File: src/rtl/mult_arb_pkg.sv
// Shared types and constants for the round-robin multiplier arbiter.
package mult_arb_pkg;
   typedef enum logic [1:0] {
      IDLE = 2'd0,
      CALC = 2'd1,
      RESP = 2'd2
   } mult_arb_state_t;

   localparam int OPCNT_W = 16;
endpackage

File: src/rtl/Mult.sv
// Unsigned combinational N x N multiplier datapath with an exact 2N-bit product.
module Mult #(
   parameter int N = 4
) (
   input  logic [N-1:0]   a,
   input  logic [N-1:0]   b,
   output logic [2*N-1:0] c
);
   assign c = {{N{1'b0}}, a} * {{N{1'b0}}, b};
endmodule

File: src/rtl/rr_arbiter.sv
// Combinational round-robin arbiter: searches upward from last+1, modulo NREQ.
module rr_arbiter #(
   parameter  int NREQ = 2,
   localparam int IW   = $clog2(NREQ)
) (
   input  logic [NREQ-1:0] req,
   input  logic [IW-1:0]   last,
   output logic [NREQ-1:0] gnt,
   output logic [IW-1:0]   gnt_idx,
   output logic            gnt_any
);
   always_comb begin
      int unsigned idx;
      logic [IW-1:0] sel;
      gnt     = '0;
      gnt_idx = '0;
      gnt_any = 1'b0;
      idx     = 0;
      sel     = '0;
      for (int unsigned k = 1; k <= NREQ; k++) begin
         idx = (32'(last) + k) % NREQ;
         sel = IW'(idx);
         if (!gnt_any && req[sel]) begin
            gnt[sel] = 1'b1;
            gnt_idx  = sel;
            gnt_any  = 1'b1;
         end
      end
   end
endmodule

File: src/rtl/mult_arbiter.sv
// Shares one Mult datapath among NREQ requesters (IDLE -> CALC -> RESP).
// MULT_ARB_CNT_EN builds a saturating count of consumed results on op_count.
module mult_arbiter
   import mult_arb_pkg::*;
#(
   parameter  int N    = 4,
   parameter  int NREQ = 2,
   localparam int IW   = $clog2(NREQ)
) (
   input  logic               clk,
   input  logic               rst,
   input  logic [NREQ-1:0]    req_valid,
   output logic [NREQ-1:0]    req_ready,
   input  logic [NREQ*N-1:0]  req_a,
   input  logic [NREQ*N-1:0]  req_b,
   output logic               res_valid,
   input  logic               res_ready,
   output logic [2*N-1:0]     res_c,
   output logic               res_v,
   output logic [IW-1:0]      res_id,
   output logic [OPCNT_W-1:0] op_count
);
   mult_arb_state_t state, state_nx;
   logic [IW-1:0]   last;
   logic [IW-1:0]   gnt_idx;
   logic [NREQ-1:0] gnt;
   logic            gnt_any;
   logic [N-1:0]    op_a, op_b;
   logic [2*N-1:0]  prod;
   logic            take, done;

   rr_arbiter #(.NREQ(NREQ)) u_arb (
      .req     (req_valid),
      .last    (last),
      .gnt     (gnt),
      .gnt_idx (gnt_idx),
      .gnt_any (gnt_any)
   );

   Mult #(.N(N)) u_mult (
      .a (op_a),
      .b (op_b),
      .c (prod)
   );

   always_ff @(posedge clk or posedge rst) begin
      if (rst) state <= IDLE;
      else     state <= state_nx;
   end

   always_comb begin
      state_nx  = state;
      req_ready = '0;
      res_valid = 1'b0;
      take      = 1'b0;
      done      = 1'b0;
      case (state)
         IDLE: begin
            req_ready = gnt;
            if (gnt_any) begin
               take     = 1'b1;
               state_nx = CALC;
            end
         end
         CALC: state_nx = RESP;
         RESP: begin
            res_valid = 1'b1;
            if (res_ready) begin
               done     = 1'b1;
               state_nx = IDLE;
            end
         end
         default: state_nx = IDLE;
      endcase
   end

   // last starts at NREQ-1 so requester 0 wins the first arbitration
   always_ff @(posedge clk or posedge rst) begin
      if (rst) begin
         last   <= IW'(NREQ - 1);
         op_a   <= '0;
         op_b   <= '0;
         res_c  <= '0;
         res_v  <= 1'b0;
         res_id <= '0;
      end else begin
         if (take) begin
            op_a   <= req_a[gnt_idx*N +: N];
            op_b   <= req_b[gnt_idx*N +: N];
            res_id <= gnt_idx;
         end
         if (state == CALC) begin
            res_c <= prod;
            res_v <= |prod[2*N-1:N];
         end
         if (done) last <= res_id;
      end
   end

`ifdef MULT_ARB_CNT_EN
   logic [OPCNT_W-1:0] cnt;
   always_ff @(posedge clk or posedge rst) begin
      if (rst)                   cnt <= '0;
      else if (done && cnt != '1) cnt <= cnt + 1'b1;
   end
   assign op_count = cnt;
`else
   assign op_count = '0;
`endif
endmodule

File: config.mk
export PLATFORM = ihp-sg13g2
export DESIGN_NAME = mult_arbiter
export DESIGN_NICKNAME = d
export VERILOG_FILES = /design/src/rtl/mult_arb_pkg.sv /design/src/rtl/Mult.sv /design/src/rtl/rr_arbiter.sv /design/src/rtl/mult_arbiter.sv
export SDC_FILE = /design/constraint.sdc
export NUM_CORES = 1
export LEC_CHECK = 0
export BUFFER_PORTS_ARGS = -buffer_cell sg13g2_buf_2
export CORE_MARGIN = 20
export CORE_UTILIZATION = 35
export CTS_BUF_LIST = sg13g2_buf_8
export CTS_CLUSTER_DIAMETER = 100
export CTS_CLUSTER_SIZE = 4
export DETAILED_ROUTE_END_ITERATION = 8
export GPL_TIMING_DRIVEN = 0
export HOLD_SLACK_MARGIN = 0.08
export PLACE_DENSITY_LB_ADDON = 0.25
export SYNTH_ARGS = -nofsm -noshare
export SYNTH_HDL_FRONTEND = slang
export SYNTH_SLANG_ARGS = --single-unit
File: constraint.sdc
create_clock -name clk -period 1.5 [get_ports clk]
set_input_delay 0.075 -clock clk [delete_from_list [all_inputs] [get_ports clk]]
set_output_delay 0.075 -clock clk [all_outputs]
set_load 0.005 [all_outputs]
==> results.md, run 1 <==
- Share of the yosys chip area belonging to registers: 0.343
- Req. time, crit path: 1.51 ns
- Final setup TNS: 0 ns
- Endpoints failing setup: 0
- CTS max path bufs: 2
- DR WL/cell: around 24 um
- Worst hold start: res_ready
- Number of H-tree levels: 2
- Synth area leader: dfrbpq_1
- Critical Path Source Type: flop
- CP max FO: 8
- Slew margin rel.: 0.908
- Period minus WS final: 1.43 ns
- Endpoint type of the worst setup path: flop
- Max cap viols: 0
- Gr usage total: 0.0536
- First-pass GRT wire length: 10.5 mm
- Worst vdd ir: 6.87 mV
- Yosys top cell area share: 0.343
- Fin nets: 308
- Antenna violations before repair: 0
- Leak pwr: between 200 and 300 nW
- Clock Latency Late Sink: between 0.1 and 0.15 ns
- WL final: around 6.8 mm
- Fillers: 480
- Outcome: finished clean
- Yosys cell types: 29
- Crit-path most repeated cell: a221oi_1
- Clock transition at path regs: about 0.030 ns
- Pins over their fanout limit: 0
- Core footprint: 8010 um^2
- Share of cells above drive strength 1: 0.222
- Worst R2R Start: op_a[0]
- FP Rows: 23
- Ys flop type: dfrbpq_1
- # Taps: 0
- Fin util: 0.480
- TritonCTS clock tree: done
- Least-Margin Pin Slew: approximately 0.23 ns
- Starting Density: 0.374
- Routability cong.: 0.536
- Clock skew: 0.00275 ns
- Remaining global-route overflow: 0
- Vias in the first global route: 1731
- Worst path cell trace: buf_8, buf_4, nor2_1, a221oi_1, nand2_1, a21o_2, a221oi_1, a21oi_1, o21ai_1
- Arrival time worst endpoint: between 1 and 1.5 ns
- Most frequent cells after synthesis: nand2_1, buf_1, dfrbpq_1
- Drt pass-1 iters: 4
- CP max-delay cell: dfrbpq_2
- Synth Warn #: 1
- Total CTS buffers: 5
- Most frequent cell after synthesis: nand2_1
- Post-DP HPWL: 5.37 mm
- Port-buffer cells: 33
- Fin crit share: 0.956
- DIE AREA: approximately 18000 um^2
- Clk root buf: buf_8
- Placed cells: 273
- Hold Vio Cnt, Final: 0
- # IOs: 50
- Vias per inst: about 5.6
- Dpl ws: -0.110 ns
- Final setup margin: 0.0662 ns
- Largest net degree at the start of global routing: 9
- Sink Count: 21
- WP buf/inv: 2
- N_diodes: 0
- Hold Crit Class: in -> reg
- Crit path kind: reg -> reg
- Final Non-Filler Cells: 288
- Crit-path max cell delay: 0.23 ns
- DRC viols: 0
- CP startpoint: op_a[0]
- Max Fclk: 697 MHz
- Area Overhead vs Synth: 28.2%
- FF+latch count, synth: 21
- Max-slew violations: 0
- Pwr/cell area: 1010 nW/um^2
- Ranking of synthesized cells by area: dfrbpq_1, mux2_1, nand2_1
- Die height: 133 um
- DRT antenna net count: 0
- DR iter-0 viols: 79
- Mapped cell area: between 2000 and 3000 um^2
- Syn_area_per_cell: 14.2 um^2
- Post-Syn Instances: approximately 210
- Via count: ~1.6k
- Worst path top cell family by delay: compound AO/OA/AOI/OAI gates
- Die W: 133 um
## where the power goes
group / switching [W] / internal [W]
Combinational: 0.00108 / 0.00111
Clock: 0.000151 / 0.000252
Sequential: 0.000127 / 0.00115
Total: 0.00135 / 0.00251
## cell families (layout without fill, tap and decap cells)
logic type,count (synthesis),after routing,share of synthesized area
AO/OA/AOI/OAI,42,42,0.148
XOR/XNOR,10,10,0.0484
buffers and inverters,38,100,0.113
flip-flops,21,21,0.343
multiplexers,16,16,0.0969
other,1,16,0.00242
AND/OR/NAND/NOR,83,83,0.249
## worst register-to-register path, stage delays in order, from the launching register on
cell and delay (ns):
dfrbpq_2 0.23, buf_8 0.10, buf_4 0.10, nor2_1 0.06, a221oi_1 0.17, nand2_1 0.11, a21o_2 0.18, a221oi_1 0.16
a21oi_1 0.09, o21ai_1 0.10
## layer usage
layer	global-route usage	wire length [um]	vias to the layer above
Metal1	-	-	869
Metal2	0.125	3440	711
Metal3	0.0921	3110	40
Metal4	0.00108	220	0
Metal5	0	0	-
## per-stage QoR
step | hold slack (ns) | area [um^2] | power [W]
finish | 0.128 | 3840 | 0.00387
global route | 0.122 | 3840 | 0.00413
floorplan | 0.192 | 3110 | 0.00268
global placement | 0.270 | 3410 | 0.00310
detailed placement | 0.277 | 3510 | 0.00320
CTS | 0.122 | 3680 | 0.00365
## worst paths after layout
path	end	slack [ns]	depth (start not counted)
min in group asynchronous	res_v	0.38	3
worst min-delay path	state[1]	0.13	3
worst min register to register	res_c[1]	0.28	2
worst max-delay path	res_c[6]	0.07	9
max in group asynchronous	op_b[1]	0.84	4
worst max register to register	res_c[6]	0.07	9
## placed cells by master, fill, tap and decap left out
cell	instances
nand2_1	23
inv_1	10
mux2_1	16
nor4_1	1
buf_2	37
or4_1	1
dfrbpq_1	16
a21o_2	1
nand2b_1	7
a21o_1	5
nand2_2	1
a22oi_1	7
and3_1	1
dfrbpq_2	5
xnor2_1	6
nor4_2	2
a21oi_1	10
xor2_1	4
or3_1	1
nand3b_1	3
nor2b_1	7
buf_1	36
and2_1	7
and4_1	3
nand4_1	5
nor3_1	6
nor2b_2	1
buf_8	15
nor2_1	10
tielo	16
buf_4	2
a221oi_1	5
or2_1	1
nand3_1	3
o21ai_1	14
## final cells by class
type	count	area, um^2	area share
plain buffers	31	343	0.0892
clock buffers	5	118	0.0307
clock inverters	3	16.3	0.00425
inverters	7	38.1	0.00992
multi-input cells	151	1650	0.431
flip-flops and latches	21	1040	0.270
tie cells	16	116	0.0302
repair buffers	54	519	0.135
## flip-flops by register name, summed over array words and instances, names as in the netlist
name and flops:
res_c 8, op_a 4, op_b 4, state 2, last 1, res_id 1
res_v 1
## timing repair
action                     CTS  global route
resized for setup            6            23
setup endpoints to repair    4             5
hold buffers                 0             0
setup buffers                2             5
pin swaps                    2             6
gates cloned                 0             0
Power figures use the tool's default switching activity.
==> inputs of run 2 (changes only) <==
--- a/config.mk
+++ b/config.mk
@@ -7,7 +7,7 @@
 export LEC_CHECK = 0
 export BUFFER_PORTS_ARGS = -buffer_cell sg13g2_buf_2
 export CORE_MARGIN = 20
-export CORE_UTILIZATION = 35
+export CORE_UTILIZATION = 55
 export CTS_BUF_LIST = sg13g2_buf_8
 export CTS_CLUSTER_DIAMETER = 100
 export CTS_CLUSTER_SIZE = 4
==> run 2 against run 1 <==
Against the previous run: the flow now finishes with violations (negative setup slack); critical path depth shrank 1; sequential cell count is the same; count of clock-buffer cells in the layout is the same; sequential share of layout area shrank 0.73 points; power grew 4.9%; sequential power is essentially flat; routed wire length grew 8.1%; maximum frequency shrank 5.3%; design area grew 2.8%; via count grew 7.9%; clock skew grew 0.0013 ns; worst hold slack lost 0.0033 ns; largest cell class unchanged; largest power group unchanged.
==> results.md, run 2 (same netlist as run 1, synthesis figures left out) <==
- Outcome: finished, violations left
- Failing checks: negative setup slack
- Placed cell areas: 3510 um^2
- Req. time, crit path: 1.51 ns
- Final Non-Filler Cells: 299
- Critical Path Source Type: flop
- Die height: approximately 110 um
- Period minus WS final: 1.51 ns
- Slew margin rel.: 0.874
- Least-Margin Pin Slew: 0.317 ns
- Pins over their fanout limit: 0
- Number of H-tree levels: 2
- Fillers: 213
- Via count: 1748
- Arrival time worst endpoint: ~1.5 ns
- Worst path cell trace: buf_8, xnor2_1, nand4_1, a21oi_1, o21ai_1, a22oi_1, xnor2_1, o21ai_1
- Post-route cell area: 3950 um^2
- Clock Latency Late Sink: around 0.14 ns
- Fin nets: 319
- Endpoint type of the worst setup path: flop
- Max Fclk: 661 MHz
- DRC viols: 0
- Die W: between 100 and 150 um
- Largest net degree at the start of global routing: 9
- Top reg by flops: res_c
- DR iter-0 viols: 162
- CP max FO: 6
- FP Rows: 18
- # IOs: 50
- Metal4 wire length: between 500 and 600 um
- Worst vdd ir: ~11 mV
- WL Metal3: slightly above 3 mm
- Overall Power: 0.00406 W
- DR WL/cell: around 24 um
- Most frequent cells in the layout: buf_1, buf_2, nand2_1
- Share of cells above drive strength 1: 0.211
- Drt pass-1 iters: 4
- Max-slew violations: 0
- CTS max path bufs: 2
- TritonCTS clock tree: done
- DIE AREA: ~13000 um^2
- Antenna violations before repair: 0
- Port-buffer cells: 33
- Pwr/cell area: 1030 nW/um^2
- Final setup TNS: -0.0262 ns
- RSZ-0062 raised after global routing: yes
- Vias per inst: 5.85
- Core footprint: 5000 um^2
- WL final: 7.32 mm
- Gr usage total: 0.0777
- Hold-fix buffers, CTS: 0
- Leak pwr: 98.0 nW
- Sink Count: 21
- Clock transition at path regs: approximately 0.03 ns
- Total CTS buffers: 5
- Starting Density: 0.600
- Hold Crit Class: in -> reg
- Metal2 wire length: 3.68 mm
- Clock skew: a little over 0.004 ns
- Post-DP HPWL: 5.33 mm
- Fin crit share: 1.01
- Clk root buf: buf_8
- Crit-path max cell delay: 0.34 ns
- Max reg flops: 8
- Vias in the first global route: ~1.7k
- Routability cong.: 0.576
- N_diodes: 0
- Placed cells: ~270
- # Taps: 0
- First-pass GRT wire length: 11.0 mm
- Max cap viols: 0
- Registers with the most flip-flops: res_c: 8 flops, op_a: 4 flops, op_b: 4 flops
- Most common cell after layout, fill and taps aside: buf_1
- DRT antenna net count: 0
- Area Overhead vs Synth: 31.8%
- CP max-delay cell: nand4_1
- Crit path kind: reg -> reg
- Final setup margin: -0.0138 ns
- Hold Vio Cnt, Final: 0
- Remaining global-route overflow: 0
- Endpoints failing setup: 2
-- run 2: cell count changes in the layout (fill, tap and decap cells not counted), sizes merged --
| cell | before | now |
|---|---|---|
| buf | 90 | 101 |
-- run 2: timing repair --
item,CTS,global route
pin swaps,4,8
setup buffers,5,13
setup endpoints to repair,4,5
resized for setup,12,18
-- run 2: critical path: cells and delay by family, from the launching register on --
family	cells	cell delay (ns)
compound gates	4	0.48
xor+xnor	2	0.27
buf+inv	1	0.08
flops	1	0.19
simple gates	1	0.34
-- run 2: layout make-up --
type	count	area (um^2)	area share
multi-input combinational	151	1650	0.418
sequential	21	1040	0.263
timing repair buffer	66	644	0.163
inverter	7	38.1	0.00965
clock inverter	3	16.3	0.00413
clock buffer	5	118	0.0299
buffer	30	327	0.0827
tie	16	116	0.0294
-- run 2: power breakdown --
group | total (W) | internal (W) | switching (W)
registers | 0.00128 | 0.00115 | 0.000130
clock network | 0.000402 | 0.000252 | 0.000150
logic | 0.00238 | 0.00118 | 0.00119
total | 0.00406 | 0.00258 | 0.00147
-- run 2: per-stage QoR --
| step | setup slack, ns | hold WS (ns) | util |
|---|---|---|---|
| after CTS | 0.00223 | 0.119 | 0.748 |
| after global placement | 0.0507 | 0.268 | 0.682 |
| after detailed placement | -0.145 | 0.275 | 0.703 |
| after global routing | -0.109 | 0.135 | 0.790 |
| final | -0.0138 | 0.125 | 0.790 |
| after floorplan | 0.261 | 0.192 | - |
-- run 2: final timing paths --
kind | startpoint | endpoint | slack [ns] | cells past startpoint
worst min register to register | res_c[3] | res_c[3] | 0.28 | 2
worst max register to register | op_b[3] | res_c[4] | -0.01 | 8
min in group asynchronous | rst | op_b[2] | 0.27 | 3
worst min-delay path | res_ready | last | 0.12 | 3
max in group asynchronous | rst | last | 0.92 | 4
worst max-delay path | op_b[3] | res_c[4] | -0.01 | 8
-- run 2: per-layer routing --
| metal | up-vias | part of all wire | track usage |
|---|---|---|---|
| Metal5 | - | 0 | 0 |
| Metal4 | 0 | 0.078 | 0.000379 |
| Metal3 | 91 | 0.42 | 0.121 |
| Metal2 | 762 | 0.50 | 0.200 |
| Metal1 | 895 | - | - |
==> inputs of run 3 (changes only) <==
--- a/config.mk
+++ b/config.mk
@@ -6,7 +6,7 @@
 export NUM_CORES = 1
 export LEC_CHECK = 0
 export BUFFER_PORTS_ARGS = -buffer_cell sg13g2_buf_2
-export CORE_MARGIN = 20
+export CORE_MARGIN = 25
 export CORE_UTILIZATION = 55
 export CTS_BUF_LIST = sg13g2_buf_8
 export CTS_CLUSTER_DIAMETER = 100
==> constraint.sdc (replaced) <==
create_clock -name clk -period 1.7 [get_ports clk]
set_input_delay 0.085 -clock clk [delete_from_list [all_inputs] [get_ports clk]]
set_output_delay 0.085 -clock clk [all_outputs]
set_load 0.005 [all_outputs]
==> run 3 against run 2 <==
Against the previous run: die area grew 18%; sequential cell count did not move; critical path depth is 1 higher; sequential power shrank 13%; non-clock buffer count decreased by 17; largest power group unchanged; the run now ends clean.
==> results.md, run 3 (same netlist as run 1, synthesis figures left out) <==
- Outcome: finished clean
- Registers with the most flip-flops: res_c: 8 flops, op_a: 4 flops, op_b: 4 flops
- Top reg by flops: res_c
- WL final: 6.57 mm
- Worst path top cell family by delay: compound AO/OA/AOI/OAI gates
- Placed cells: 273
- Least-Margin Pin Slew: 0.289 ns
- Period minus WS final: roughly 1.6 ns
- Die height: 124 um
- Vias per inst: about 5.7
- WL Metal3: 2.72 mm
- TritonCTS clock tree: done
- DR WL/cell: 23.3 um
- DR iter-0 viols: around 130
- First-pass GRT wire length: roughly 11 mm
- Clock skew: 0.00193 ns
- Total CTS buffers: 5
- Slew margin rel.: 0.885
- Core footprint: approximately 5200 um^2
- Max Fclk: ~640 MHz
- Worst path cell trace: buf_2, buf_2, nand2_1, a221oi_1, nand2_2, a21o_1, a221oi_1, a21oi_1, o21ai_1
- Max cap viols: 0
- Pins over their fanout limit: 0
- Clock transition at path regs: 0.03 ns
- N_diodes: 0
- Switching share of power: 0.356
- Metal4 wire length: 203 um
- Remaining global-route overflow: 0
- Fin util: 0.699
- Req. time, crit path: 1.71 ns
- Vias in the first global route: 1651
- Final setup TNS: 0 ns
- Combinational group share of total power: 0.545
- Crit path kind: reg -> reg
- DIE AREA: roughly 15000 um^2
- Port-buffer cells: 33
- Sink Count: 21
- Number of H-tree levels: 2
- Most frequent cells in the layout: buf_2, buf_1, nand2_1
- Clock Latency Late Sink: 0.14 ns
- Arrival time worst endpoint: 1.56 ns
- Most common cell after layout, fill and taps aside: buf_2
- CP max-delay cell: dfrbpq_1
- Largest net degree at the start of global routing: 9
- Hold-fix buffers, CTS: 0
- FP Rows: 19
- Endpoint type of the worst setup path: flop
- DRC viols: 0
- Internal power: 0.00206 W
- Crit-path max cell delay: 0.24 ns
- Fin nets: 302
- RSZ-0062 raised after global routing: no
- Hold Vio Cnt, Final: 0
- Pwr/cell area: 875 nW/um^2
- Max-slew violations: 0
- # IOs: 50
- Routability cong.: 0.500
- Starting Density: 0.572
- Fin crit share: 0.914
- Overall Power: 0.00320 W
- Antenna violations before repair: 0
- WP buf/inv: 2
- Die W: about 120 um
- Max reg flops: 8
- # Taps: 0
- Psw: 0.00114 W
- DRT antenna net count: 0
- Clock share of power: 0.109
- CP max FO: 8
- Fillers: 279
- Area Overhead vs Synth: 22.2%
- Share of cells above drive strength 1: 0.188
- Critical Path Source Type: flop
- Drt pass-1 iters: 4
- Gr usage total: 0.0606
- Hold Crit Class: in -> reg
- CTS max path bufs: 2
- Metal2 wire length: around 3.6 mm
- Final Non-Filler Cells: approximately 280
- Via count: roughly 1.6k
- Worst vdd ir: around 6.3 mV
- Reg power frac: 0.346
- Leak pwr: 119 nW
- Post-DP HPWL: ~5.4 mm
- Clk root buf: buf_8
- Endpoints failing setup: 0
run 3: cell types whose count changed in the layout (fill, tap and decap cells not counted), sizes merged:
| cell | previous run | this run |
|---|---|---|
| buf | 101 | 84 |
run 3: power groups by stage:
| stage | clock [W] | combinational (W) | sequential (W) |
|---|---|---|---|
| CTS | 0.000357 | 0.00170 | 0.00111 |
| finish | 0.000349 | 0.00175 | 0.00111 |
| detailed placement | 0 | 0.00169 | 0.00111 |
| global route | 0.000378 | 0.00193 | 0.00112 |
| floorplan | 0 | 0.00127 | 0.00109 |
| global placement | 0 | 0.00160 | 0.00111 |
run 3: area by class of cell:
cell class / instances / area, um^2 / share of cell area
Sequential cell: 21 / 1030 / 0.281
Inverter: 7 / 38.1 / 0.0104
Buffer: 31 / 299 / 0.0818
Clock buffer: 5 / 118 / 0.0322
Multi-Input combinational cell: 151 / 1630 / 0.444
Timing Repair Buffer: 48 / 417 / 0.114
Clock inverter: 3 / 16.3 / 0.00446
Tie cell: 16 / 116 / 0.0317
run 3: timing repair:
item	4_1_cts	5_1_grt
resized for setup	0	5
setup buffers	0	1
setup endpoints to repair	0	3
run 3: worst paths after layout:
kind                            from        to  slack (ns)  cells after the start
setup reg to reg             op_a[1]  res_c[6]        0.15                      9
setup / recovery             op_a[1]  res_c[6]        0.15                      9
hold / removal             res_ready  state[1]        0.14                      3
min in group asynchronous        rst  res_c[0]        0.39                      3
hold reg to reg             res_c[3]  res_c[3]        0.28                      2
max in group asynchronous        rst  res_c[3]        0.97                      4
run 3: worst register-to-register path, delay by kind of cell, from the launching register on:
family                 cells  stage delay [ns]
flip-flops                 1             0.24
AO/OA/AOI/OAI              5             0.73
buffers and inverters      2             0.26
AND/OR/NAND/NOR            2             0.20
run 3: metal layers:
| metal | track usage | share of wire |
|---|---|---|
| Metal4 | 0.00149 | 0.031 |
| Metal5 | 0 | 0.00061 |
| Metal3 | 0.0881 | 0.41 |
| Metal2 | 0.162 | 0.55 |
run 3: stage by stage:
step	setup WS [ns]	instance area [um^2]	hold WS [ns]
2_1_floorplan	0.461	3110	0.202
3_3_place_gp	0.262	3410	0.270
3_5_place_dp	0.112	3510	0.275
4_1_cts	0.0775	3640	0.132
5_1_grt	0.0177	3660	0.143
6_report	0.147	3660	0.139
